## src/rtl/hazard_ctrl.sv

```systemverilog
// Pipeline hazard controller: memory-wait freeze, taken-branch flush, load-use stall and jump flush,
// with a memory-wait timeout monitor and saturating stall/flush performance counters.
module hazard_ctrl (
   input  logic        clk,
   input  logic        reset,
   input  logic [4:0]  ID_rs,
   input  logic [4:0]  ID_rt,
   input  logic        ID_UsesRt,
   input  logic        ID_Jump,
   input  logic        EX_MemRead,
   input  logic [4:0]  EX_WriteReg,
   input  logic        EX_BranchTaken,
   input  logic        MEM_MemRead,
   input  logic        MEM_MemWrite,
   input  logic        mem_ready,
   output logic        PC_Stall,
   output logic        IF_ID_Stall,
   output logic        ID_EX_Stall,
   output logic        EX_MEM_Stall,
   output logic        IF_ID_Flush,
   output logic        ID_EX_Flush,
   output logic        MEM_WB_Flush,
   output logic        mem_timeout,
   output logic [15:0] stall_count,
   output logic [15:0] flush_count,
   output logic        fsm_state
);

   typedef enum logic {RUN = 1'b0, MEM_WAIT = 1'b1} state_t;

   state_t     state;
   logic [7:0] wait_cnt;
   logic       mem_busy;
   logic       load_use;

   assign mem_busy  = (MEM_MemRead | MEM_MemWrite) & ~mem_ready;
   assign load_use  = EX_MemRead & (EX_WriteReg != 5'd0) &
                      ((EX_WriteReg == ID_rs) | (ID_UsesRt & (EX_WriteReg == ID_rt)));
   assign fsm_state = (state == MEM_WAIT);

   // Priority: reset bubble, memory freeze, taken branch, load-use, jump.
   always_comb begin
      PC_Stall     = 1'b0;
      IF_ID_Stall  = 1'b0;
      ID_EX_Stall  = 1'b0;
      EX_MEM_Stall = 1'b0;
      IF_ID_Flush  = 1'b0;
      ID_EX_Flush  = 1'b0;
      MEM_WB_Flush = 1'b0;
      if (!reset) begin
         IF_ID_Flush = 1'b1;
         ID_EX_Flush = 1'b1;
      end else if (mem_busy) begin
         PC_Stall     = 1'b1;
         IF_ID_Stall  = 1'b1;
         ID_EX_Stall  = 1'b1;
         EX_MEM_Stall = 1'b1;
         MEM_WB_Flush = 1'b1;
      end else if (EX_BranchTaken) begin
         IF_ID_Flush = 1'b1;
         ID_EX_Flush = 1'b1;
      end else if (load_use) begin
         PC_Stall    = 1'b1;
         IF_ID_Stall = 1'b1;
         ID_EX_Flush = 1'b1;
      end else if (ID_Jump) begin
         IF_ID_Flush = 1'b1;
      end
   end

   always_ff @(posedge clk) begin
      if (!reset) begin
         state       <= RUN;
         wait_cnt    <= 8'd0;
         mem_timeout <= 1'b0;
         stall_count <= 16'd0;
         flush_count <= 16'd0;
      end else begin
         case (state)
            RUN: begin
               if (mem_busy) begin
                  state    <= MEM_WAIT;
                  wait_cnt <= 8'd0;
               end
            end
            MEM_WAIT: begin
               if (!mem_busy) begin
                  state <= RUN;
               end else begin
                  // Timeout only flags the error; the freeze keeps holding the pipeline.
                  if (wait_cnt == 8'hFF) mem_timeout <= 1'b1;
                  else                   wait_cnt    <= wait_cnt + 8'd1;
               end
            end
            default: state <= RUN;
         endcase
         if (PC_Stall && (stall_count != 16'hFFFF))
            stall_count <= stall_count + 16'd1;
         if ((IF_ID_Flush || ID_EX_Flush) && (flush_count != 16'hFFFF))
            flush_count <= flush_count + 16'd1;
      end
   end

endmodule

```

## config.mk

```make
export PLATFORM = asap7
export DESIGN_NAME = hazard_ctrl
export DESIGN_NICKNAME = d
export VERILOG_FILES = /design/src/rtl/hazard_ctrl.sv
export SDC_FILE = /design/constraint.sdc
export NUM_CORES = 1
export LEC_CHECK = 0
export ABC_AREA = 1
export BUFFER_PORTS_ARGS = -buffer_cell BUFx4_ASAP7_75t_R
export CAP_MARGIN = 20
export CORE_MARGIN = 1
export CORE_UTILIZATION = 58
export CORNER = BC
export CTS_BUF_LIST = BUFx4_ASAP7_75t_R
export DETAILED_ROUTE_END_ITERATION = 8
export GPL_TIMING_DRIVEN = 0
export PLACE_DENSITY_LB_ADDON = 0.2
export SLEW_MARGIN = 20
export SYNTH_ARGS = -nofsm -noshare
export SYNTH_HDL_FRONTEND = slang
export SYNTH_SLANG_ARGS = --single-unit
```

## constraint.sdc

```tcl
# times in ps, capacitances in fF
create_clock -name clk -period 280 [get_ports clk]
set_clock_uncertainty 10 [all_clocks]
set_input_delay 56 -clock clk [delete_from_list [all_inputs] [get_ports clk]]
set_output_delay 56 -clock clk [all_outputs]
set_load 0.5 [all_outputs]
```

**Word-level counts from Yosys, hierarchy flattened**

Cells that the tools add are included.

- Multiplexer cells: 18
- Equal/unequal tests: 8
- Multiply operators: 0
- Div/mod/pow operators: 0
- Add/sub/neg operators: 3
- Bitwise logic cells: 8
- Shift operators: 0
- $lt $le $gt $ge: 0
- Reduce and logical (&&, ||, !) cells: 6

Operators by type and width:

| operator | number |
|---|---|
| 16-bit by 1-bit adder with 16-bit output, second input constant | 2 |
| 16-bit != test, second input constant | 2 |
| 8-bit two-way mux | 3 |
| 8-bit one-hot mux with 2 select lines | 1 |
| 1-bit two-way mux | 14 |
| 5-bit equality test | 2 |
| 8-bit by 1-bit adder with 8-bit output, second input constant | 1 |
| 8-bit equality test, second input constant | 1 |
| 3-bit AND reduction | 2 |
| 5-bit nonzero test | 1 |
| 1-bit bitwise AND | 4 |
| 2-bit != test, second input constant | 2 |
| 1-bit logical AND | 2 |
| 2-bit by 1-bit != test with 1-bit output, second input constant | 1 |
| 1-bit inverter | 2 |
| 1-bit OR | 2 |
| 1-bit logical OR | 1 |

- Memories: 0
- Bits in read-only memories: 0
- Bits in registers: 42
- RAM bits: 0
- Logic and storage cells: 48
- Input bits: 24
- Output and inout port bits: 41
- Bits in latches: 0

**Logic depth before layout (Yosys ltp)**

Gate-level depths: netlist of the first run.

- Depth after elaboration: 10
- Gate-level depth with buffers: 12
- Gate-level depth less buffers: 11

**Worst setup path after synthesis of the first run**

No wires, ideal clock.

- Kind: input -> register
- Start point: input EX_WriteReg[3]
- End point: register flush_count[0]
- Setup time: 11.6 ps
- Data required time: 258.4 ps
- Slack: 48.7 ps
- Arrival time: 209.6 ps
- Path buffers: 1
- Cell stages on the path: 11
- Path through: INVx1 -> NOR2x1 -> NOR2x1 -> NAND2x1 -> NOR3x1 -> OAI21x1 -> AO31x2 -> NOR2x2 -> BUFx6f -> NAND2x1 -> AOI21x1

- Word-level cells in the longest chain between the ends: 10
- Elaborated cells between the ends (all ways): 17
- Classes of those cells: eq/ne: 2; mux: 8; bitwise: 4; reduce/logical: 3

Ends and longest elaborated chain:

| what | line | text |
|---|---|---|
| start, declared | 11 | `input logic [4:0] EX_WriteReg,` |
| 5-bit equality test | 38 | `((EX_WriteReg == ID_rs) \| (ID_UsesRt & (EX_WriteReg == ID_rt)));` |
| 1-bit bitwise AND | 38 |  |
| 1-bit OR | 38 |  |
| 1-bit bitwise AND * | 37 | `assign load_use = EX_MemRead & (EX_WriteReg != 5'd0) &` |
| 1-bit two-way mux | 62 | `end else if (load_use) begin` |
| 1-bit two-way mux | 59 | `end else if (EX_BranchTaken) begin` |
| 1-bit two-way mux | 53 | `end else if (mem_busy) begin` |
| 1-bit two-way mux | 50 | `if (!reset) begin` |
| 1-bit logical OR * | 99 | `if ((IF_ID_Flush \|\| ID_EX_Flush) && (flush_count != 16'hFFFF))` |
| 1-bit logical AND * | 99 |  |
| end signal, assigned | 100 | `flush_count <= flush_count + 16'd1;` |
| end, declared | 25 | `output logic [15:0] flush_count,` |

Every way passes the cells marked *; elsewhere a longest branch is shown, timed or not.
A chain may end at the register's enable or synchronous reset.

**Worst setup path after layout of the first run**

- Start point: input EX_WriteReg[3]
- End point: output PC_Stall

- Word-level cells in the longest chain between the ends: 8
- Elaborated cells between the ends (all ways): 11
- Classes of those cells: eq/ne: 2; mux: 4; bitwise: 4; reduce/logical: 1

Ends and longest elaborated chain:

| what | line | text |
|---|---|---|
| 5-bit equality test | 38 |  |
| 1-bit bitwise AND | 38 |  |
| 1-bit OR | 38 |  |
| 1-bit bitwise AND * | 37 |  |
| 1-bit two-way mux * | 62 |  |
| 1-bit two-way mux * | 59 |  |
| 1-bit two-way mux * | 53 |  |
| 1-bit two-way mux * | 50 |  |
| end, declared | 16 | `output logic PC_Stall,` |

Marked as above.

==> impl_metrics.ini, run 1 <==
[power_and_ir_drop]
p_per_area_nw_per_um2 = 8770
p_leak_uw = 0.0318
seqPwrFrac_pct = 52.7
clockPowerShare_pct = 27.6
switching_share_pct = 28.2
intPower_uw = 318
pwr-share-comb_pct = 19.7
max-vdd-ir-drop_v = 0.00321
p_sw_uw = 125

[final_layout]
filler_cell_count = 408
nNetsFinal = 436
final_cells = 474
areaGrowthSynthToFinish_pct = 21.3
utilization_pct = 71.7
antennaDiodeCount = 0
layout-drive-gt1-share_pct = 35.7

[routing]
drc_errors = 0
via_per_inst = 6.17
wirelength_microns = 704
firstDrtPassIters = 3
wl_per_cell_microns = 1.49
vias = 2923
dr.first_iter.drc_count = 39
ant_nets = 0

[timing]
min_period_ps = 266
setup_viol = 0
max_slew_margin_pct = 81.7
drv_slew = 0
tightest_slew_ps = 58.5
finalCritPeriodShare_pct = 95.0
rsz0062_at_grt = false
max_freq_mhz = 3760
final.setup.tns_ps = 0
finalHoldViolCount = 0

[synthesis]
yosys.area.top_type_share_pct = 29.4
avgSynthCellArea_sq_um = 0.122
yosys_warnings = 1
netlist_area_sq_um = 41.6
ys_seq_area_share_pct = 29.4
synth_cell_types = 34
yosysTopAreaCell = DFFHQNx1
netlist_instances = 342
ys_top_cells_by_area = DFFHQNx1, AOI21x1, OAI21x1
synth_seq_cells = 42
syn_nets = 366

[clocking]
cts_buffers = 5
cts_tree = done
cts-root-buf = BUFx4
ctsResizeCount = 0
postCtsHoldBufs = 0
h-tree-depth = 2
clock-sinks = 42
cts_post_setup_buffers_inserted = 0
cts.path.max_buffers = 2
insertion_delay_ps = 42
clkTransAtPathRegs_ps = 19

[die]
floorplan.rows = 31
die_w_microns = 10.5
die_y_microns = 10.5
start_util_pct = 59.1
ioPinCount = 65
dieArea_sq_um = 110
coreArea_sq_um = 70.5

[grt]
grt.busiest_layer = M3
grt_pass1_vias = 2885
grtUsagem2_pct = 16.9
grt_first_pass_wirelength_mm = 1.21
grt_overflow = 0
track_usage_pct = 8.24
grt_max_degree = 13
m4_usage_pct = 4.19
use_m3_pct = 17.1

[hold_path]
hold_path_end = wait_cnt[1]$_SDFFE_PN0P_
holdCritStartpoint = reset
hold_path_class = in2reg
holdPathStages = 3

[worst_setup_path]
r2r_slack_ps = 33
path_max_fanout = 4
timing.rr.start = flush_count[0]$_SDFFE_PN0P_
criticalPathCategory = in2out
crit_chain = BUFx4, INVx1, NOR2x1, NOR2x1, NAND2x1, NOR3x1, OAI21x1, OAI21x1, BUFx2, BUFx4
worstPathRequired_ps = 214
cp-start-kind = primary input
critPathMaxStageDelay_ps = 19
critical_path.slowest_cell = BUFx2
r2r-end = flush_count[13]$_SDFFE_PN0P_
r2r_cells = 10
cp.arrival_ps = 200
cp-end-kind = primary output

[place]
gp_congestion = 0.539
dp_hpwl_microns = 582
numPortBuffers = 63
dp.cells = 467

[run_status]
status = complete, no violations

[run]
drv_cap = 0
[per-stage QoR]
step | worst slack, ps | power, uW | cell area [sq um] | hold slack, ps
after detailed placement | 13.4 | 330 | 49.9 | 27.0
final | 14.1 | 443 | 50.5 | 22.8
after CTS | 13.0 | 446 | 50.5 | 21.3
after floorplan | 48.7 | 302 | 41.6 | 25.3
after global placement | 14.3 | 329 | 49.9 | 26.3
after global routing | 8.49 | 453 | 50.5 | 22.1
[logic make-up after synthesis]
group                  after synthesis  share of synthesized area (%)
XOR/XNOR                            18                           6.93
AO/OA/AOI/OAI                       94                           25.6
flip-flops                          42                           29.4
AND/OR/NAND/NOR                    114                           28.2
buffers and inverters               74                           9.87
[layout make-up]
cell class / count / area, sq um / area share [%]
clock inverter: 2 / 0.131 / 0.260
inverter: 62 / 2.87 / 5.69
clock buffer: 5 / 0.510 / 1.01
multi-input combinational: 226 / 25.3 / 50.0
timing repair buffer: 63 / 6.43 / 12.7
sequential: 42 / 12.2 / 24.2
tap: 62 / 1.81 / 3.58
buffer: 12 / 1.24 / 2.45
[Yosys cell counts, drive strengths merged]
cell type / number
OR3: 1
AO22: 1
AND3: 11
NOR2: 42
OA21: 12
BUF: 12
XNOR2: 4
DFFHQN: 42
OAI21: 26
AOI221: 1
INV: 62
NOR3: 3
OAI22: 1
AO31: 1
AND4: 2
NAND2: 36
AO21: 15
OR2: 1
XOR2: 14
AOI22: 2
AOI21: 35
AND2: 9
OR4: 3
NAND3: 5
AND5: 1
[metal layers]
metal	vias to the layer above	wire length (microns)
M1	1222	-
M3	145	340
M6	0	0
M5	0	21
M4	32	75
M7	-	0
M2	1524	265
[worst max path at each step]
stage | start | to | slack [ps] | cells after the start
floorplan | EX_WriteReg[3] | flush_count[0]$_SDFFE_PN0P_ | 49 | 11
global placement | EX_WriteReg[3] | PC_Stall | 14 | 10
detailed placement | EX_WriteReg[3] | PC_Stall | 13 | 10
CTS | EX_WriteReg[3] | PC_Stall | 13 | 10
global route | EX_WriteReg[3] | PC_Stall | 8 | 10
finish | EX_WriteReg[3] | PC_Stall | 14 | 10
[power groups by stage]
stage / clock [uW] / combinational, uW / sequential, uW
final: 122 / 87.4 / 233
after CTS: 124 / 88.0 / 233
after global routing: 128 / 91.1 / 233
after detailed placement: 0 / 87.9 / 242
after global placement: 0 / 87.1 / 242
after floorplan: 0 / 60.6 / 242
[critical path: cells and delay by family]
family | cells | cell delay, ps
buffers and inverters | 4 | 63
AOI/OAI and AO/OA | 2 | 37
and+or+nand+nor | 4 | 42
[cells in the final DEF, fill, tap and decap left out]
cell / instances
AND2x2: 9
AND3x1: 11
AND4x1: 2
AND5x1: 1
AO21x1: 15
AO22x1: 1
AO31x2: 1
AOI21x1: 35
AOI221x1: 1
AOI22x1: 2
BUFx12f: 1
BUFx2: 7
BUFx3: 2
BUFx4: 68
BUFx6f: 2
DFFHQNx1: 42
INVx1: 54
INVx2: 8
INVx3: 1
INVx5: 1
NAND2x1: 32
NAND2x2: 4
NAND3x1: 4
NAND3x2: 1
NOR2x1: 32
NOR2x2: 10
NOR3x1: 2
NOR3x2: 1
OA21x2: 12
OAI21x1: 26
OAI22x1: 1
OR2x2: 1
OR3x1: 1
OR4x1: 3
XNOR2x2: 4
XOR2x2: 14
[sequential cells by signal (all words and copies together), names as in the netlist]
register     count
fsm_state        1
stall_count     16
wait_cnt         8
flush_count     16
mem_timeout      1
Note: power is estimated with default switching activity, not from simulation.
==> inputs of run 2 (changes only) <==
--- a/config.mk
+++ b/config.mk
@@ -9,7 +9,7 @@
 export BUFFER_PORTS_ARGS = -buffer_cell BUFx4_ASAP7_75t_R
 export CAP_MARGIN = 20
 export CORE_MARGIN = 1
-export CORE_UTILIZATION = 58
+export CORE_UTILIZATION = 53
 export CORNER = BC
 export CTS_BUF_LIST = BUFx4_ASAP7_75t_R
 export DETAILED_ROUTE_END_ITERATION = 8
==> run 2 against run 1 <==
Compared with the run above: critical path depth stayed put; via count rose by 0.17%; critical path type unchanged; sequential power about the same; fmax fell by 0.12%; global-route usage is 0.65 points lower; clock-buffer cell count did not move; hold slack worse by 0.36 ps; total power up 0.94%.
==> impl_metrics.ini, run 2 (synthesized netlist as in run 1, its figures left out) <==
[die]
floorplan.rows = 32
dieArea_sq_um = 118
coreArea_sq_um = 76.0
start_util_pct = 54.8
ioPinCount = 65
die_w_microns = 10.9
die_y_microns = 10.9

[worst_setup_path]
path_max_fanout = 4
cp-end-kind = primary output
worstPathRequired_ps = 214
cp-start-kind = primary input
criticalPathCategory = in2out
cp.arrival_ps = 200

[routing]
ant_nets = 0
wl_per_cell_microns = 1.49
drc_errors = 0
vias = 2928
wirelength_microns = 713
firstDrtPassIters = 4
via_per_inst = 6.14
dr.first_iter.drc_count = 31

[timing]
rsz0062_at_grt = false
final.setup.tns_ps = 0
max_slew_margin_pct = 82.2
min_period_ps = 266
drv_slew = 0
tightest_slew_ps = 56.9
max_freq_mhz = 3760
setup_viol = 0
finalHoldViolCount = 0
finalCritPeriodShare_pct = 95.1

[grt]
grt_max_degree = 14
grt_first_pass_wirelength_mm = 1.22
track_usage_pct = 7.59
grt_overflow = 0
grt_pass1_vias = 2879

[clocking]
cts_buffers = 5
clkTransAtPathRegs_ps = 20
cts_tree = done
clock-sinks = 42
h-tree-depth = 2
cts.path.max_buffers = 2
postCtsHoldBufs = 0
cts_post_setup_buffers_inserted = 0
insertion_delay_ps = 42
ctsResizeCount = 0
cts-root-buf = BUFx4

[final_layout]
antennaDiodeCount = 0
layout_common_cells = BUFx4, INVx1, DFFHQNx1
final_cells = 477
nNetsFinal = 436
layout_commonest_cell = BUFx4
top_regs = flush_count (16), stall_count (16), wait_cnt (8)
areaGrowthSynthToFinish_pct = 21.6
layout-drive-gt1-share_pct = 35.8

[place]
dp.cells = 469
gp_congestion = 0.522
dp_hpwl_microns = 590
numPortBuffers = 63

[power_and_ir_drop]
p_leak_uw = 0.0318
p_per_area_nw_per_um2 = 8820
max-vdd-ir-drop_v = 0.00297

[run_status]
status = complete, no violations

[run]
drv_cap = 0

[hold_path]
hold_path_class = in2reg
-- run 2: changes by cell type in the layout (fill, tap and decap cells not counted), sizes merged --
cell,previous run,this run
INV,64,65
-- run 2: final cells by class --
cell class              instances  area [sq um]
well taps                      64          1.87
repair buffers                 63          6.43
plain buffers                  12          1.24
multi-input cells             226          25.3
inverters                      62          2.87
clock inverters                 3         0.204
clock buffers                   5         0.510
fillers                       436          25.4
flip-flops and latches         42          12.2
-- run 2: final timing paths --
check / depth (start not counted) / slack (ps) / endpoint / start
hold reg to reg: 1 / 26 / stall_count[15]$_SDFFE_PN0P_ / stall_count[15]$_SDFFE_PN0P_
hold / removal: 3 / 22 / flush_count[14]$_SDFFE_PN0P_ / reset
setup reg to reg: 10 / 32 / flush_count[9]$_SDFFE_PN0P_ / flush_count[0]$_SDFFE_PN0P_
setup / recovery: 10 / 14 / PC_Stall / EX_WriteReg[3]
-- run 2: layer usage --
layer,global-route usage (%),wire [microns]
M7,0,0
M6,0,0
M5,1.74,17
M4,4.55,77
M3,15.3,342
M2,15.4,276
-- run 2: metrics by stage --
step | worst slack [ps] | hold WS, ps | utilization (%) | area, sq um | total power (uW)
final | 13.8 | 22.5 | 66.6 | 50.7 | 447
after global routing | 6.43 | 21.8 | 66.6 | 50.7 | 460
after CTS | 12.5 | 21.2 | 66.6 | 50.7 | 450
after detailed placement | 13.1 | 26.6 | 65.7 | 49.9 | 330
after global placement | 13.7 | 26.0 | 65.7 | 49.9 | 329
after floorplan | 48.7 | 25.3 | - | 41.6 | 302
-- run 2: power breakdown --
group	switching, uW	internal, uW	leakage, uW	total [uW]
registers	4.15	229	0.00691	233
clock network	78.7	47.6	0.000511	126
logic	45.1	42.3	0.0244	87.4
-- run 2: critical path: stages --
cell and delay (ps):
BUFx4 16, INVx1 10, NOR2x1 9, NOR2x1 10, NAND2x1 10, NOR3x1 13, OAI21x1 18, OAI21x1 20
BUFx2 19, BUFx4 18
==> inputs of run 3 (changes only) <==
--- a/config.mk
+++ b/config.mk
@@ -15,6 +15,7 @@
 export DETAILED_ROUTE_END_ITERATION = 8
 export GPL_TIMING_DRIVEN = 0
 export PLACE_DENSITY_LB_ADDON = 0.2
+export SETUP_SLACK_MARGIN = 30.0
 export SLEW_MARGIN = 20
 export SYNTH_ARGS = -nofsm -noshare
 export SYNTH_HDL_FRONTEND = slang
==> run 3 against run 2 <==
Compared with the run above: via count is 1.3% higher; hold slack better by 0.14 ps; setup slack better by 22 ps; clock power hardly changed; sequential cell count stayed put; sequential share of layout area is 0.33 points lower; critical endpoint unchanged.
==> impl_metrics.ini, run 3 (synthesized netlist as in run 1, its figures left out) <==
[run_status]
status = complete, no violations

[timing]
tightest_slew_ps = 56.4
finalCritPeriodShare_pct = 87.2
finalHoldViolCount = 0
rsz0062_at_grt = false
drv_slew = 0
fin_ws_ps = 35.9
final.setup.tns_ps = 0
max_slew_margin_pct = 82.4
min_period_ps = 244
max_freq_mhz = 4100
setup_viol = 0

[power_and_ir_drop]
clockPowerShare_pct = 28.0
p_sw_uw = 128
p_per_area_nw_per_um2 = 8730
seqPwrFrac_pct = 52.0
pwr-share-comb_pct = 19.9
p_leak_uw = 0.0327
max-vdd-ir-drop_v = 0.00297
switching_share_pct = 28.6
intPower_uw = 320

[worst_setup_path]
cp-end-kind = primary output
cp-start-kind = primary input
cp.arrival_ps = 178
criticalPathCategory = in2out
worstPathRequired_ps = 214
path_max_fanout = 4

[final_layout]
antennaDiodeCount = 0
layout_common_cells = BUFx4, INVx1, DFFHQNx1
postLayoutCellArea_sq_um = 51.4
top_regs = flush_count (16), stall_count (16), wait_cnt (8)
layout_commonest_cell = BUFx4
areaGrowthSynthToFinish_pct = 23.5
filler_cell_count = 432
utilization_pct = 67.6
final_cells = 483
nNetsFinal = 442
layout-drive-gt1-share_pct = 37.9

[clocking]
cts_tree = done
cts.path.max_buffers = 2
insertion_delay_ps = 42
clkTransAtPathRegs_ps = 20
postCtsHoldBufs = 0
cts-root-buf = BUFx4
cts_buffers = 5
h-tree-depth = 2
clock-sinks = 42

[hold_path]
hold_path_class = in2reg

[grt]
grt_max_degree = 14
grt_first_pass_wirelength_mm = 1.22
grt_pass1_vias = 2891
track_usage_pct = 7.60
grt_overflow = 0

[routing]
wl_per_cell_microns = 1.48
m3_length_microns = 342
vias = 2966
firstDrtPassIters = 2
wl_m4_microns = 81
m2Wirelength_microns = 275
wirelength_microns = 715
dr.first_iter.drc_count = 34
via_per_inst = 6.14
drc_errors = 0
highest_layer = M5
ant_nets = 0

[die]
dieArea_sq_um = 118
start_util_pct = 54.8
coreArea_sq_um = 76.0
ioPinCount = 65
die_w_microns = 10.9
die_y_microns = 10.9
floorplan.rows = 32

[place]
dp_hpwl_microns = 590
dpl_worst_slack_ps = 13.1
dp.cells = 469
placed_cell_area_sq_um = 49.9
gp_congestion = 0.522
numPortBuffers = 63

[run]
drv_cap = 0
-- run 3: changes by cell type in the layout (fill, tap and decap cells not counted), sizes merged --
cell  delta
BUF      +6
-- run 3: area by class of cell --
cell class	count	area (sq um)	share of cell area (%)
multi-input cells	226	25.3	49.2
well taps	64	1.87	3.63
repair buffers	69	7.09	13.8
clock buffers	5	0.510	0.993
inverters	62	2.95	5.73
flip-flops and latches	42	12.3	23.9
clock inverters	3	0.204	0.397
plain buffers	12	1.25	2.44
-- run 3: repair_timing --
action | in CTS | in global routing
setup endpoints to repair | 3 | 12
endpoints found under the hold margin | 0 | 0
pin swaps | 9 | 6
gates cloned | 0 | 0
setup buffers | 2 | 4
resized for setup | 9 | 6
-- run 3: power groups by stage --
stage                     combinational (uW)  clock (uW)  sequential, uW
after floorplan                         60.6           0             242
after global placement                  87.3           0             242
after detailed placement                87.9           0             242
after CTS                               89.4         129             233
after global routing                    92.9         135             234
final                                   89.3         126             233
-- run 3: per-stage QoR --
step	hold WS [ps]	total power (uW)
finish	22.6	449
global route	21.8	462
CTS	21.2	451
detailed placement	26.6	330
global placement	26.0	329
floorplan	25.3	302
-- run 3: worst paths after layout --
path	from	endpoint	slack (ps)	cells after the start
max	ID_rs[0]	PC_Stall	36	8
min	reset	flush_count[14]$_SDFFE_PN0P_	23	3
min reg2reg	stall_count[15]$_SDFFE_PN0P_	stall_count[15]$_SDFFE_PN0P_	27	1
max reg2reg	flush_count[0]$_SDFFE_PN0P_	flush_count[9]$_SDFFE_PN0P_	39	10
-- run 3: worst max-delay path: stages --
cell and delay (ps):
BUFx4 15, XNOR2x2 25, NAND3x1 12, NOR2x1 12, OAI21x1 13, OAI21x1 15
BUFx3 18, BUFx6f 11
-- run 3: metal layers --
layer | vias to the layer above | global-route usage (%)
M1 | 1235 | -
M7 | - | 0
M4 | 31 | 4.55
M3 | 147 | 15.3
M6 | 0 | 0
M2 | 1553 | 15.4
M5 | 0 | 1.74
